File: config.mk
export PLATFORM = asap7
export DESIGN_NAME = ctrl_sequencer
export DESIGN_NICKNAME = d
export VERILOG_FILES = /design/src/rtl/ctrl_sequencer.sv
export SDC_FILE = /design/constraint.sdc
export NUM_CORES = 1
export LEC_CHECK = 0
export ABC_AREA = 0
export BUFFER_PORTS_ARGS = -buffer_cell BUFx2_ASAP7_75t_R
export CAP_MARGIN = 30
export CORE_ASPECT_RATIO = 2
export CORE_MARGIN = 1
export CORE_UTILIZATION = 40
export CORNER = WC
export CTS_BUF_LIST = BUFx16f_ASAP7_75t_R
export DETAILED_ROUTE_END_ITERATION = 6
export PLACE_DENSITY_LB_ADDON = 0.2
export SYNTH_ARGS = -nofsm -noshare
export SYNTH_HDL_FRONTEND = slang
export SYNTH_SLANG_ARGS = --single-unit
File: constraint.sdc
# times in ps, capacitances in fF
create_clock -name clk -period 980 [get_ports clk]
set_input_delay 49 -clock clk [delete_from_list [all_inputs] [get_ports clk]]
set_output_delay 49 -clock clk [all_outputs]
set_load 0.5 [all_outputs]
File: src/rtl/ctrl_sequencer.sv
// ctrl_sequencer: hardwired fetch/decode/execute sequencer for the single-bus datapath.
// Supported instructions: jr, jal, nop and halt. Any other opcode pulses illegal in T3
// and then behaves as a nop.
// Optional feature: define BRANCH_EN to execute conditional branches (T3..T6).
// Without it, OPC_BR is treated as illegal.
module ctrl_sequencer #(
  parameter logic [4:0] OPC_BR   = 5'b10010,
  parameter logic [4:0] OPC_JAL  = 5'b10011,
  parameter logic [4:0] OPC_JR   = 5'b10100,
  parameter logic [4:0] OPC_NOP  = 5'b11010,
  parameter logic [4:0] OPC_HALT = 5'b11011
) (
  input  logic        clk,
  input  logic        clr,
  input  logic [31:0] ir,
  input  logic        con_ff,
  output logic [31:0] enable,
  output logic [31:0] bus_select,
  output logic [4:0]  control_signals,
  output logic        md_read,
  output logic        read_ram,
  output logic        write_ram,
  output logic        gra,
  output logic        grb,
  output logic        grc,
  output logic        rin,
  output logic        rout,
  output logic        ba_out,
  output logic        con_in,
  output logic        run,
  output logic        illegal
);

  localparam int unsigned W_WORD = 32;
  localparam int unsigned W_OP   = 5;
  localparam int unsigned W_ALU  = 5;

  localparam int unsigned EN_R15 = 15;
  localparam int unsigned EN_Z   = 18;
  localparam int unsigned EN_PC  = 20;
  localparam int unsigned EN_MDR = 21;
  localparam int unsigned EN_Y   = 23;
  localparam int unsigned EN_IR  = 24;
  localparam int unsigned EN_MAR = 25;
  localparam int unsigned BS_ZLO = 19;
  localparam int unsigned BS_PC  = 20;
  localparam int unsigned BS_MDR = 21;
  localparam int unsigned BS_C   = 23;

  localparam logic [W_ALU-1:0] ALU_ADD   = W_ALU'(3);
  localparam logic [W_ALU-1:0] ALU_INCPC = W_ALU'(14);

  typedef enum logic [3:0] {
    S_IDLE, S_T0, S_T1, S_T2, S_T3, S_T4, S_T5, S_T6, S_HALT
  } state_e;

  typedef struct packed {
    logic [W_WORD-1:0] en;
    logic [W_WORD-1:0] bs;
    logic [W_ALU-1:0]  alu;
    logic              md_read;
    logic              read_ram;
    logic              gra;
    logic              rout;
    logic              con_in;
    logic              run;
    logic              illegal;
  } ctl_t;

  // Per-state control word. T3 contributes only run; its opcode-dependent part is decoded live from ir.
  function automatic ctl_t moore_ctl(input state_e s, input logic jal, input logic br);
    ctl_t c;
    c = '0;
    case (s)
      S_T0: begin
        c.en[EN_MAR] = 1'b1;
        c.en[EN_Z]   = 1'b1;
        c.bs[BS_PC]  = 1'b1;
        c.alu        = ALU_INCPC;
        c.run        = 1'b1;
      end
      S_T1: begin
        c.bs[BS_ZLO] = 1'b1;
        c.en[EN_PC]  = 1'b1;
        c.en[EN_MDR] = 1'b1;
        c.md_read    = 1'b1;
        c.read_ram   = 1'b1;
        c.run        = 1'b1;
      end
      S_T2: begin
        c.bs[BS_MDR] = 1'b1;
        c.en[EN_IR]  = 1'b1;
        c.run        = 1'b1;
      end
      S_T3: c.run = 1'b1;
      S_T4: begin
        c.run = 1'b1;
        if (jal) begin
          c.gra       = 1'b1;
          c.rout      = 1'b1;
          c.en[EN_PC] = 1'b1;
        end else if (br) begin
          c.bs[BS_PC] = 1'b1;
          c.en[EN_Y]  = 1'b1;
        end
      end
      S_T5: begin
        c.bs[BS_C]  = 1'b1;
        c.alu       = ALU_ADD;
        c.en[EN_Z]  = 1'b1;
        c.run       = 1'b1;
      end
      S_T6: begin
        c.bs[BS_ZLO] = 1'b1;
        c.run        = 1'b1;
      end
      default: c = '0;
    endcase
    return c;
  endfunction

  state_e state_q, state_d;
  logic   br_q, br_d;
  ctl_t   ctl_q, ctl_d, t3_ctl, out_ctl;

  logic [W_OP-1:0] opc;
  logic is_jr, is_jal, is_nop, is_halt, br_op, is_br, pc_gate;
  logic unused_bits;

  assign opc     = ir[W_WORD-1 -: W_OP];
  assign is_jr   = (opc == OPC_JR);
  assign is_jal  = (opc == OPC_JAL);
  assign is_nop  = (opc == OPC_NOP);
  assign is_halt = (opc == OPC_HALT);
  assign br_op   = (opc == OPC_BR);

`ifdef BRANCH_EN
  assign is_br   = br_op;
  assign pc_gate = (state_q == S_T6) & br_q & con_ff;
`else
  assign is_br   = 1'b0;
  assign pc_gate = 1'b0;
`endif

  // Operand fields of ir are consumed by the datapath, not here.
  assign unused_bits = ^{ir[W_WORD-W_OP-1:0], con_ff, br_op};

  // Next-state, branch-flag capture and the live T3 opcode decode.
  always_comb begin
    state_d = state_q;
    br_d    = br_q;
    t3_ctl  = '0;
    case (state_q)
      S_IDLE: state_d = S_T0;
      S_T0:   state_d = S_T1;
      S_T1:   state_d = S_T2;
      S_T2:   state_d = S_T3;
      S_T3: begin
        br_d = is_br;
        if (is_jr) begin
          t3_ctl.gra       = 1'b1;
          t3_ctl.rout      = 1'b1;
          t3_ctl.en[EN_PC] = 1'b1;
          state_d          = S_T0;
        end else if (is_jal) begin
          t3_ctl.bs[BS_PC]  = 1'b1;
          t3_ctl.en[EN_R15] = 1'b1;
          state_d           = S_T4;
        end else if (is_br) begin
          t3_ctl.gra    = 1'b1;
          t3_ctl.rout   = 1'b1;
          t3_ctl.con_in = 1'b1;
          state_d       = S_T4;
        end else if (is_nop) begin
          state_d = S_T0;
        end else if (is_halt) begin
          state_d = S_HALT;
        end else begin
          t3_ctl.illegal = 1'b1;
          state_d        = S_T0;
        end
      end
      S_T4:   state_d = br_q ? S_T5 : S_T0;
      S_T5:   state_d = S_T6;
      S_T6:   state_d = S_T0;
      S_HALT: state_d = S_HALT;
      default: state_d = S_IDLE;
    endcase
    ctl_d = moore_ctl(state_d, is_jal, is_br);
  end

  // State and registered control word; clr abandons any instruction in progress.
  always_ff @(posedge clk or posedge clr) begin
    if (clr) begin
      state_q <= S_IDLE;
      br_q    <= 1'b0;
      ctl_q   <= '0;
    end else begin
      state_q <= state_d;
      br_q    <= br_d;
      ctl_q   <= ctl_d;
    end
  end

  // Merge registered word, T3 opcode decode and the con_ff-gated PCin of branch T6.
  always_comb begin
    out_ctl            = ctl_q | t3_ctl;
    out_ctl.en[EN_PC]  = out_ctl.en[EN_PC] | pc_gate;
  end

  assign enable          = out_ctl.en;
  assign bus_select      = out_ctl.bs;
  assign control_signals = out_ctl.alu;
  assign md_read         = out_ctl.md_read;
  assign read_ram        = out_ctl.read_ram;
  assign write_ram       = 1'b0;
  assign gra             = out_ctl.gra;
  assign grb             = 1'b0;
  assign grc             = 1'b0;
  assign rin             = 1'b0;
  assign rout            = out_ctl.rout;
  assign ba_out          = 1'b0;
  assign con_in          = out_ctl.con_in;
  assign run             = out_ctl.run;
  assign illegal         = out_ctl.illegal;

endmodule
# Word level (Yosys, flattened, before mapping)

Cells that the tools add are included.

Eq/ne operators: 19
Reductions and logical operators: 5
Muxes and demuxes: 29
Bitwise gates (word level): 1

Operators with widths:

| cell                                                             | count |
|---|---|
| 70-bit by 65-bit OR with 70-bit output                           | 1 |
| 4-bit by 3-bit == test with 1-bit output (second input constant) | 8 |
| 4-bit case mux with 7 select lines                               | 1 |
| 5-bit == test (second input constant)                            | 4 |
| 1-bit 2-to-1 mux                                                 | 17 |
| 4-bit by 2-bit == test with 1-bit output (second input constant) | 4 |
| 4-bit 2-to-1 mux                                                 | 4 |
| 4-bit by 1-bit == test with 1-bit output (second input constant) | 2 |
| 2-bit 2-to-1 mux                                                 | 4 |
| 4-bit case mux with 2 select lines                               | 1 |
| 7-bit OR reduction                                               | 1 |
| 4-bit == test (second input constant)                            | 1 |
| 4-bit logical NOT                                                | 1 |
| 2-bit OR reduction                                               | 2 |
| 3-bit 2-to-1 mux                                                 | 1 |
| 3-bit OR reduction                                               | 1 |
| 1-bit case mux with 2 select lines                               | 1 |

Bits in registers: 23
Output and inout bits: 81
Logic and storage cells: 63

# Longest topological paths before layout

Gate-level depths: netlist (run 1).

Depth after elaboration: 9
Mapped depth: 6

# Least setup slack after synthesis (run 1)

Ideal clock, no wire load.

Kind: register to output
Start point: register state_q[0]
End point: output rout
Setup slack: 614.6 ps
Data required time: 931.0 ps
Cell stages (with the launch flop): 7
Arrival time: 316.4 ps
Cells stage by stage: DFFASRHQNx1 BUFx6f NAND2x2 OR3x1 OR4x1 NAND2x1 BUFx2

Longest elaborated chain between the ends: 3

Ends and longest elaborated chain:

| what                                     | RTL line | source |
|---|---|---|
| start, declared                          | 122      | `state_e state_q, state_d;` |
| start signal, assigned                   | 199      | `state_q <= state_d;` |
| 4-bit by 3-bit == test with 1-bit output | n/a      |  |
| 3-bit 2-to-1 mux                         | 153      | `case (state_q)` |
| 70-bit by 65-bit OR with 70-bit output   | 207      | `out_ctl = ctl_q \| t3_ctl;` |
| end, declared                            | 27       | `output logic rout,` |

Every way passes these cells.

# Worst setup path in the final report (run 1)

Start point: register state_q[0]
End point: output gra

Longest elaborated chain between the ends: 3

Ends and longest elaborated chain:

| what                                     | RTL line | source |
|---|---|---|
| 4-bit by 3-bit == test with 1-bit output | n/a      |  |
| 3-bit 2-to-1 mux                         | 153      |  |
| 70-bit by 65-bit OR with 70-bit output   | 207      |  |
| end, declared                            | 23       | `output logic gra,` |

Every way passes these cells.

==> flow_summary.json, run 1 <==
{
  "outcome": "finished clean",
  "first_pass_iters": 5,
  "vias": 858,
  "rsz0062_at_grt": "no",
  "synth_seq_cells": 11,
  "grt_pass1_wl_um": 361,
  "r2r_setup_slack_ps": 592,
  "final_common_cell": "TIELOx1",
  "fill_cells": 216,
  "drc_errors": 0,
  "cts_tree": "built",
  "ant_nets": 0,
  "wire_per_inst_um": 1.08,
  "fmax_ghz": 2.15,
  "clkLatencyLatePin_ps": 48,
  "grt_pass1_vias": 897,
  "ctsHoldBuffers": 0,
  "grt_overflow": 0,
  "cp-start-kind": "flop",
  "whs_ps": 36.1,
  "grt_start_max_net_pins": 12,
  "drive_above_1_share": 0.252,
  "layout_common_cells": "TIELOx1, BUFx2, INVx1, DFFASRHQNx1, TIEHIx1",
  "synth_area_leaders": "BUFx2, DFFASRHQNx1, INVx1, NAND2x1, OR3x1",
  "setup_viol": 0,
  "gp_congestion": 0.503,
  "diodes": 0,
  "drt_iter0_drc": 8,
  "timing.rr.end": "ctl_q[64]",
  "crit_fanout": 8,
  "worst_hold_path_type": "in -> async",
  "drt-total-wl_um": 242,
  "seq_area_frac_synth": 0.289,
  "ys_types": 25,
  "core_um2": 35.3,
  "endpoint_kind": "output port",
  "cts-root-buf": "BUFx16f",
  "p_leak_uw": 0.134,
  "nets": 199,
  "yosysTopAreaCell": "BUFx2",
  "die_w_um": 6.25,
  "area_growth_pct": 12.2,
  "clock_sink_count": 11,
  "cts.clk_slew.worst_paths_ps": 11,
  "dieArea_um2": 65.6,
  "fin_skew_ps": 1.26,
  "tns_ps": 0,
  "fp.dieH_um": 10.5,
  "maxCapViolations": 0,
  "worstSetupPathType": "reg -> out",
  "ios": 116,
  "viasPerCell": 3.81,
  "final-hold-violation-count": 0,
  "synth_area_per_cell_um2": 0.101,
  "start_util": 0.410,
  "placed_cells": 221,
  "worst_ep_arrival_time_ps": 416,
  "p_per_area_nw_per_um2": 3830,
  "io_buffer_count": 24,
  "post-route-period-util": 0.475,
  "cts_setup_buffers": 0,
  "fin_cells": 225,
  "cts-resized-gates": 0,
  "slew_violations": 0,
  "vdd_drop_max_v": 0.00137,
  "relSlewSlack": 0.580,
  "r2r_cells": 5,
  "yosysTopAreaCellShare": 0.394,
  "tightestPinTransition_ps": 134,
  "rows": 31,
  "r2r-start": "state_q[0]",
  "fin_util": 0.460,
  "syn_area_um2": 14.4,
  "yosysWarnings": 1,
  "cts.htree.levels": 1,
  "fin_crit_ps": 465,
  "netlist_instances": 143,
  "grtUsageTotal": 0.0440,
  "required_ps": 931,
  "hpwl_um": 229,
  "cts_made_buffers": 3,
  "cts_buffer_depth": 2
}
## sequential cells by signal (all words and copies together) (netlist names)
| name | count |
|---|---|
| state_q | 4 |
| ctl_q | 7 |
## metrics by stage
stage	cell area, um2	worst slack [ps]	total power [uW]
after floorplan	17.6	615	43.1
after detailed placement	15.2	563	41.0
after global placement	15.2	567	40.9
final	16.2	515	62.1
after global routing	16.2	496	64.7
after CTS	16.2	510	62.3
## cells by family (layout without fill, tap and decap cells)
group,after synthesis,after routing,synth area share
buffers and inverters,96,44,0.463
AND/OR/NAND/NOR,23,23,0.154
other,2,74,0.00605
XOR/XNOR,1,1,0.0111
flip-flops,11,11,0.289
AO/OA/AOI/OAI,10,10,0.0767
## critical path, stage by stage, from the launching register on
cell         delay [ps]
DFFASRHQNx1         132
NAND2x2              35
OR3x1                66
OR4x1                76
NAND2x1              27
BUFx2                31
## layout make-up
class	count	area [um2]	area share
flip-flops and latches	11	4.17	0.257
multi-input cells	34	3.50	0.216
tie cells	74	3.24	0.200
well taps	62	1.81	0.112
repair buffers	24	1.75	0.108
clock buffers	3	0.962	0.0594
inverters	16	0.744	0.0459
clock inverters	1	0.0437	0.00270
## synth_stat cells
master	n
TIELOx1	1
INVx4	1
NAND2x1	5
AND2x2	2
OR4x1	2
OAI21x1	1
BUFx2	78
OA211x2	2
TIEHIx1	1
BUFx6f	1
BUFx4f	1
OR5x1	1
DFFASRHQNx1	11
XNOR2x2	1
NAND2x2	1
INVx1	15
OR3x1	5
OR2x6	1
OR3x2	1
AO21x1	1
AND3x1	3
OA22x2	1
NOR2x1	2
OA21x2	4
AOI21x1	1
## per-layer routing
layer	global-route usage	share of wire	vias to the layer above	wire [um]
M7	0	0	-	0
M1	-	-	325	-
M5	0.0378	0.14	0	34
M3	0.0843	0.44	100	106
M4	0.0455	0.24	46	59
M6	0	0	0	0
M2	0.0510	0.17	387	42
## worst max-delay path by stage
stage | end | cells after the start | start | slack [ps]
2_1_floorplan | rout | 6 | state_q[0] | 615
3_3_place_gp | rout | 5 | state_q[0] | 567
3_5_place_dp | gra | 5 | state_q[0] | 563
4_1_cts | gra | 5 | state_q[0] | 510
5_1_grt | rout | 5 | state_q[0] | 496
6_report | gra | 5 | state_q[0] | 515
## power by group
group / switching [uW] / total [uW] / leakage (uW) / internal, uW
Combinational: 9.16 / 22.7 / 0.0880 / 13.4
Sequential: 3.86 / 18.0 / 0.0246 / 14.2
Clock: 4.66 / 21.3 / 0.0216 / 16.6
Total: 17.7 / 62.1 / 0.134 / 44.2
No activity file was read; power rests on OpenSTA's default activity.
==> run 2: changes to the inputs <==
ABC_AREA = 1   (was 0)
CORE_UTILIZATION = 38   (was 40)
clock period = 435 ps   (was 980 ps; I/O delays follow)
==> run 2 against run 1 <==
Against the previous run: sequential power rose by 110%; design area rose by 4.3%; first-iteration DRC count fell by 100%; die area rose by 4.8%; combinational power rose by 150%; via count rose by 6.1%; largest cell class unchanged.
==> flow_summary.json, run 2 <==
{
  "outcome": "finished clean",
  "largest_register_ffs": 7,
  "r2r_setup_slack_ps": 112,
  "rows": 32,
  "ios": 116,
  "cts-root-buf": "BUFx16f",
  "top_layer_used": "M5",
  "hpwl_um": 220,
  "p_leak_uw": 0.137,
  "ant_nets": 0,
  "postPlaceCellArea_um2": 15.9,
  "p_clk_frac": 0.339,
  "gp_congestion": 0.516,
  "synth_flop_cell": "DFFASRHQNx1",
  "largest-register": "ctl_q",
  "cts_tree": "built",
  "intPower_uw": 92.5,
  "cts_buffer_depth": 2,
  "tns_ps": 0,
  "p_comb_frac": 0.393,
  "fmax_ghz": 2.76,
  "ctsHoldBuffers": 0,
  "fp.dieH_um": 10.8,
  "fill_cells": 230,
  "drt_iter0_drc": 0,
  "final_common_cell": "TIELOx1",
  "dr_wl_m4_um": 28,
  "diodes": 0,
  "maxCapViolations": 0,
  "tightestPinTransition_ps": 140,
  "m3WireLength_um": 86,
  "async_flop_share": 1.00,
  "io_buffer_count": 24,
  "fin_crit_ps": 362,
  "netlist_instances": 143,
  "dieArea_um2": 68.7,
  "worst_hold_path_type": "in -> async",
  "top_regs": "ctl_q (7), state_q (4)",
  "required_ps": 413,
  "grt_pass1_wl_um": 357,
  "grt_pass1_vias": 914,
  "syn_area_um2": 14.6,
  "clkLatencyLatePin_ps": 48,
  "endpoint_kind": "output port",
  "cts_setup_buffers": 0,
  "r2r-start": "state_q[3]",
  "cts.htree.levels": 1,
  "swShare": 0.348,
  "vias": 910,
  "clock_sink_count": 11,
  "worst_ep_arrival_time_ps": 341,
  "fin_util": 0.453,
  "cts-resized-gates": 0,
  "cts_made_buffers": 3,
  "setup_viol": 0,
  "synth_area_leaders": "BUFx2, DFFASRHQNx1, OAI21x1, NOR2x1, INVx1",
  "nets": 204,
  "timing.rr.end": "ctl_q[62]",
  "ys_types": 20,
  "core_um2": 37.3,
  "design_area_um2": 16.9,
  "fin_skew_ps": 1.23,
  "grt_start_max_net_pins": 12,
  "grt_overflow": 0,
  "rsz0062_at_grt": "no",
  "p_per_area_nw_per_um2": 8400,
  "wirelength_m2_um": 64,
  "grtUsageTotal": 0.0404,
  "yosysTopAreaCellShare": 0.374,
  "yosysWarnings": 1,
  "r2r_cells": 5,
  "post-route-period-util": 0.833,
  "relSlewSlack": 0.561,
  "viasPerCell": 3.92,
  "switchingPower_uw": 49.4,
  "synth.most_common_cell": "BUFx2",
  "slew_violations": 0,
  "seq_area_frac_synth": 0.285,
  "power_uw": 142,
  "synth_common_cells": "BUFx2, INVx1, DFFASRHQNx1",
  "cts.clk_slew.worst_paths_ps": 12,
  "wire_per_inst_um": 1.02,
  "synth_area_per_cell_um2": 0.102,
  "final-hold-violation-count": 0,
  "yosysTopAreaCell": "BUFx2",
  "whs_ps": 10.7,
  "layout_common_cells": "TIELOx1, BUFx2, INVx1, DFFASRHQNx1, TIEHIx1",
  "die_w_um": 6.38,
  "first_pass_iters": 1,
  "crit_fanout": 5,
  "synth_seq_cells": 11,
  "drc_errors": 0,
  "p_seq_frac": 0.269,
  "cp-start-kind": "flop",
  "start_util": 0.391,
  "vdd_drop_max_v": 0.00297,
  "area_growth_pct": 15.8,
  "drive_above_1_share": 0.220,
  "worstSetupPathType": "reg -> out",
  "drt-total-wl_um": 236
}
[run 2: cell count changes after synthesis, sizes merged, moves of 2 or more]
cell,before,now
NAND2,6,10
NOR2,2,10
AND3,3,1
OR3,6,4
OAI21,1,8
OA21,4,1
OR4,2,0
BUF,80,75
[run 2: cell families (layout without fill, tap and decap cells)]
| family | after synthesis | after routing | share of synthesized area |
|---|---|---|---|
| other | 2 | 74 | 0.00599 |
| buffers and inverters | 91 | 44 | 0.425 |
| AND/OR/NAND/NOR | 27 | 27 | 0.187 |
| AO/OA/AOI/OAI | 12 | 12 | 0.0968 |
| flip-flops | 11 | 11 | 0.285 |
[run 2: worst max-delay path by stage]
stage / startpoint / end / slack (ps) / depth (start not counted)
4_1_cts: state_q[3] / gra / 69 / 5
6_report: state_q[3] / enable[15] / 73 / 5
3_3_place_gp: state_q[3] / ctl_q[62] / 113 / 5
5_1_grt: state_q[3] / enable[15] / 58 / 5
2_1_floorplan: state_q[3] / ctl_q[62] / 137 / 5
3_5_place_dp: state_q[3] / ctl_q[62] / 115 / 5
[run 2: power groups by stage]
stage                     clock network [uW]  registers [uW]  logic, uW
final                                   48.1            38.2       55.8
after global routing                    49.9            38.7       60.1
after CTS                               48.5            38.3       56.3
after detailed placement                   0            38.6       56.1
after global placement                     0            38.5       55.8
after floorplan                            0            38.0       54.7
[run 2: metrics by stage]
stage,setup WS (ps),instances
3_3_place_gp,113,228
6_report,72.7,232
4_1_cts,69.4,232
2_1_floorplan,137,215
5_1_grt,57.7,232
3_5_place_dp,115,228
[run 2: area by class of cell]
| cell class | instances | area [um2] | area share |
|---|---|---|---|
| Tap cell | 64 | 1.87 | 0.110 |
| Timing Repair Buffer | 24 | 1.75 | 0.103 |
| Clock buffer | 3 | 0.962 | 0.0569 |
| Clock inverter | 1 | 0.0437 | 0.00259 |
| Tie cell | 74 | 3.24 | 0.191 |
| Inverter | 16 | 0.744 | 0.0440 |
| Multi-Input combinational cell | 39 | 4.14 | 0.245 |
| Sequential cell | 11 | 4.17 | 0.247 |
[run 2: critical path, stage by stage (launching register included)]
cell	delay [ps]
DFFASRHQNx1	120
NAND2x2	50
NOR2x2	32
OAI21x1	27
NOR2x1	29
BUFx2	33
[run 2: routing by layer]
metal	global-route usage	vias up
M7	0	-
M6	0	0
M5	0.0512	0
M4	0.0273	63
M3	0.0619	97
M2	0.0657	418
M1	-	332
==> run 3: changes to the inputs <==
clock period = 350 ps   (was 435 ps; I/O delays follow)
==> run 3 against run 2 <==
Against the previous run: sequential share of layout area shrank 0.34 points; count of clock-buffer cells in the layout unchanged; routed wire length grew 3.4%; sequential cell count unchanged; total power up 26%; clock skew hardly changed; global-route usage grew 0.095 points; combinational power rose by 33%; first-iteration DRC count did not move; clock power increased by 24%; sequential power rose by 19%; die area stayed put; critical path type unchanged; critical endpoint unchanged.
==> flow_summary.json, run 3 (synthesis results as in run 2) <==
{
  "outcome": "finished clean",
  "slowest_stage": "DFFASRHQNx1",
  "path_delay_family": "flip-flops",
  "grt_overflow": 0,
  "area_growth_pct": 17.4,
  "cts_buffer_depth": 2,
  "crit_fanout": 3,
  "intPower_uw": 117,
  "post-route-period-util": 0.961,
  "drt_iter0_drc": 0,
  "rows": 32,
  "grtUsageTotal": 0.0414,
  "fmax_ghz": 2.97,
  "rsz0062_at_grt": "no",
  "tightestPinTransition_ps": 141,
  "cts.htree.levels": 1,
  "ios": 116,
  "p_comb_frac": 0.413,
  "drc_errors": 0,
  "wire_per_inst_um": 1.04,
  "crit_buf_inv": 1,
  "ant_nets": 0,
  "placed_cells": 228,
  "gp_congestion": 0.516,
  "core_um2": 37.3,
  "r2r_cells": 6,
  "final-hold-violation-count": 0,
  "relSlewSlack": 0.561,
  "fin_cells": 235,
  "worst_ep_arrival_time_ps": 319,
  "swShare": 0.348,
  "cp-start-kind": "flop",
  "postPlaceCellArea_um2": 15.9,
  "m3WireLength_um": 92,
  "fp.dieH_um": 10.8,
  "fin_util": 0.459,
  "first_pass_iters": 1,
  "cts_tree": "built",
  "largest-register": "ctl_q",
  "ctsHoldBuffers": 0,
  "drive_above_1_share": 0.234,
  "cts-root-buf": "BUFx16f",
  "fin_crit_ps": 336,
  "io_buffer_count": 24,
  "cts.clk_slew.worst_paths_ps": 12,
  "cp.depth": 5,
  "power_uw": 179,
  "p_clk_frac": 0.334,
  "layout_common_cells": "TIELOx1, BUFx2, INVx1, DFFASRHQNx1, TIEHIx1",
  "fin_skew_ps": 1.22,
  "start_util": 0.391,
  "tns_ps": 0,
  "p_leak_uw": 0.142,
  "design_area_um2": 17.1,
  "final_common_cell": "TIELOx1",
  "viasPerCell": 3.94,
  "cts_made_buffers": 3,
  "grt_start_max_net_pins": 12,
  "p_per_area_nw_per_um2": 10500,
  "drt-total-wl_um": 244,
  "vdd_drop_max_v": 0.00370,
  "hpwl_um": 220,
  "grt_pass1_wl_um": 365,
  "grt_pass1_vias": 936,
  "slew_violations": 0,
  "clock_sink_count": 11,
  "endpoint_kind": "output port",
  "p_seq_frac": 0.253,
  "dr_wl_m4_um": 28,
  "switchingPower_uw": 62.3,
  "vias": 927,
  "setup_viol": 0,
  "diodes": 0,
  "wirelength_m2_um": 67,
  "max_stage_delay_ps": 107,
  "largest_register_ffs": 7,
  "dieArea_um2": 68.7,
  "top_regs": "ctl_q (7), state_q (4)",
  "die_w_um": 6.38,
  "path_cells": "NAND2x2 -> NOR2x2 -> OAI21x1 -> NOR2x1 -> BUFx2",
  "maxCapViolations": 0,
  "clkLatencyLatePin_ps": 48,
  "worstSetupPathType": "reg -> out",
  "required_ps": 333,
  "nets": 207,
  "worst_hold_path_type": "in -> async"
}
## run 3: cell types whose count changed in the layout (fill, tap and decap cells not counted)
cell   change
BUFx3      +1
BUFx2      +2
## run 3: final cells by class
cell class,count,area (um2)
clock buffers,3,0.962
clock inverters,1,0.0437
fillers,229,20.2
inverters,16,0.744
multi-input cells,39,4.14
flip-flops and latches,11,4.17
well taps,64,1.87
tie cells,74,3.24
repair buffers,27,1.98
## run 3: per-stage QoR
stage	setup slack (ps)	hold WS [ps]
floorplan	51.9	25.1
global placement	28.2	60.4
detailed placement	29.8	59.8
CTS	0.880	7.98
global route	2.14	11.3
finish	13.5	6.50
## run 3: power groups by stage
stage                     Combinational (uW)  Sequential [uW]  Clock, uW
after floorplan                         67.9             47.2          0
after global placement                  69.3             47.9          0
after detailed placement                69.7             48.0          0
after CTS                               73.0             46.0       60.3
after global routing                    79.5             46.0       62.0
final                                   74.1             45.3       59.8
## run 3: worst paths after layout
kind                            slack [ps]       start          to
worst min-delay path                     7         clr   ctl_q[33]
min in group clk                        37      ir[30]   ctl_q[64]
worst max-delay path                    14  state_q[1]  enable[15]
max in group asynchronous              317         clr  state_q[1]
worst max register to register          21  state_q[3]   ctl_q[62]
worst min register to register         120  state_q[2]   ctl_q[31]
## run 3: timing repair
item	in CTS	in global routing
resized for setup	0	0
setup endpoints to repair	6	6
setup buffers	2	1
## run 3: per-layer routing
layer / track usage / share of wire / up-vias
M7: 0 / 0 / -
M6: 0 / 0 / 0
M5: 0.0512 / 0.23 / 0
M4: 0.0273 / 0.11 / 63
M3: 0.0651 / 0.38 / 100
M2: 0.0668 / 0.27 / 426
M1: - / - / 338
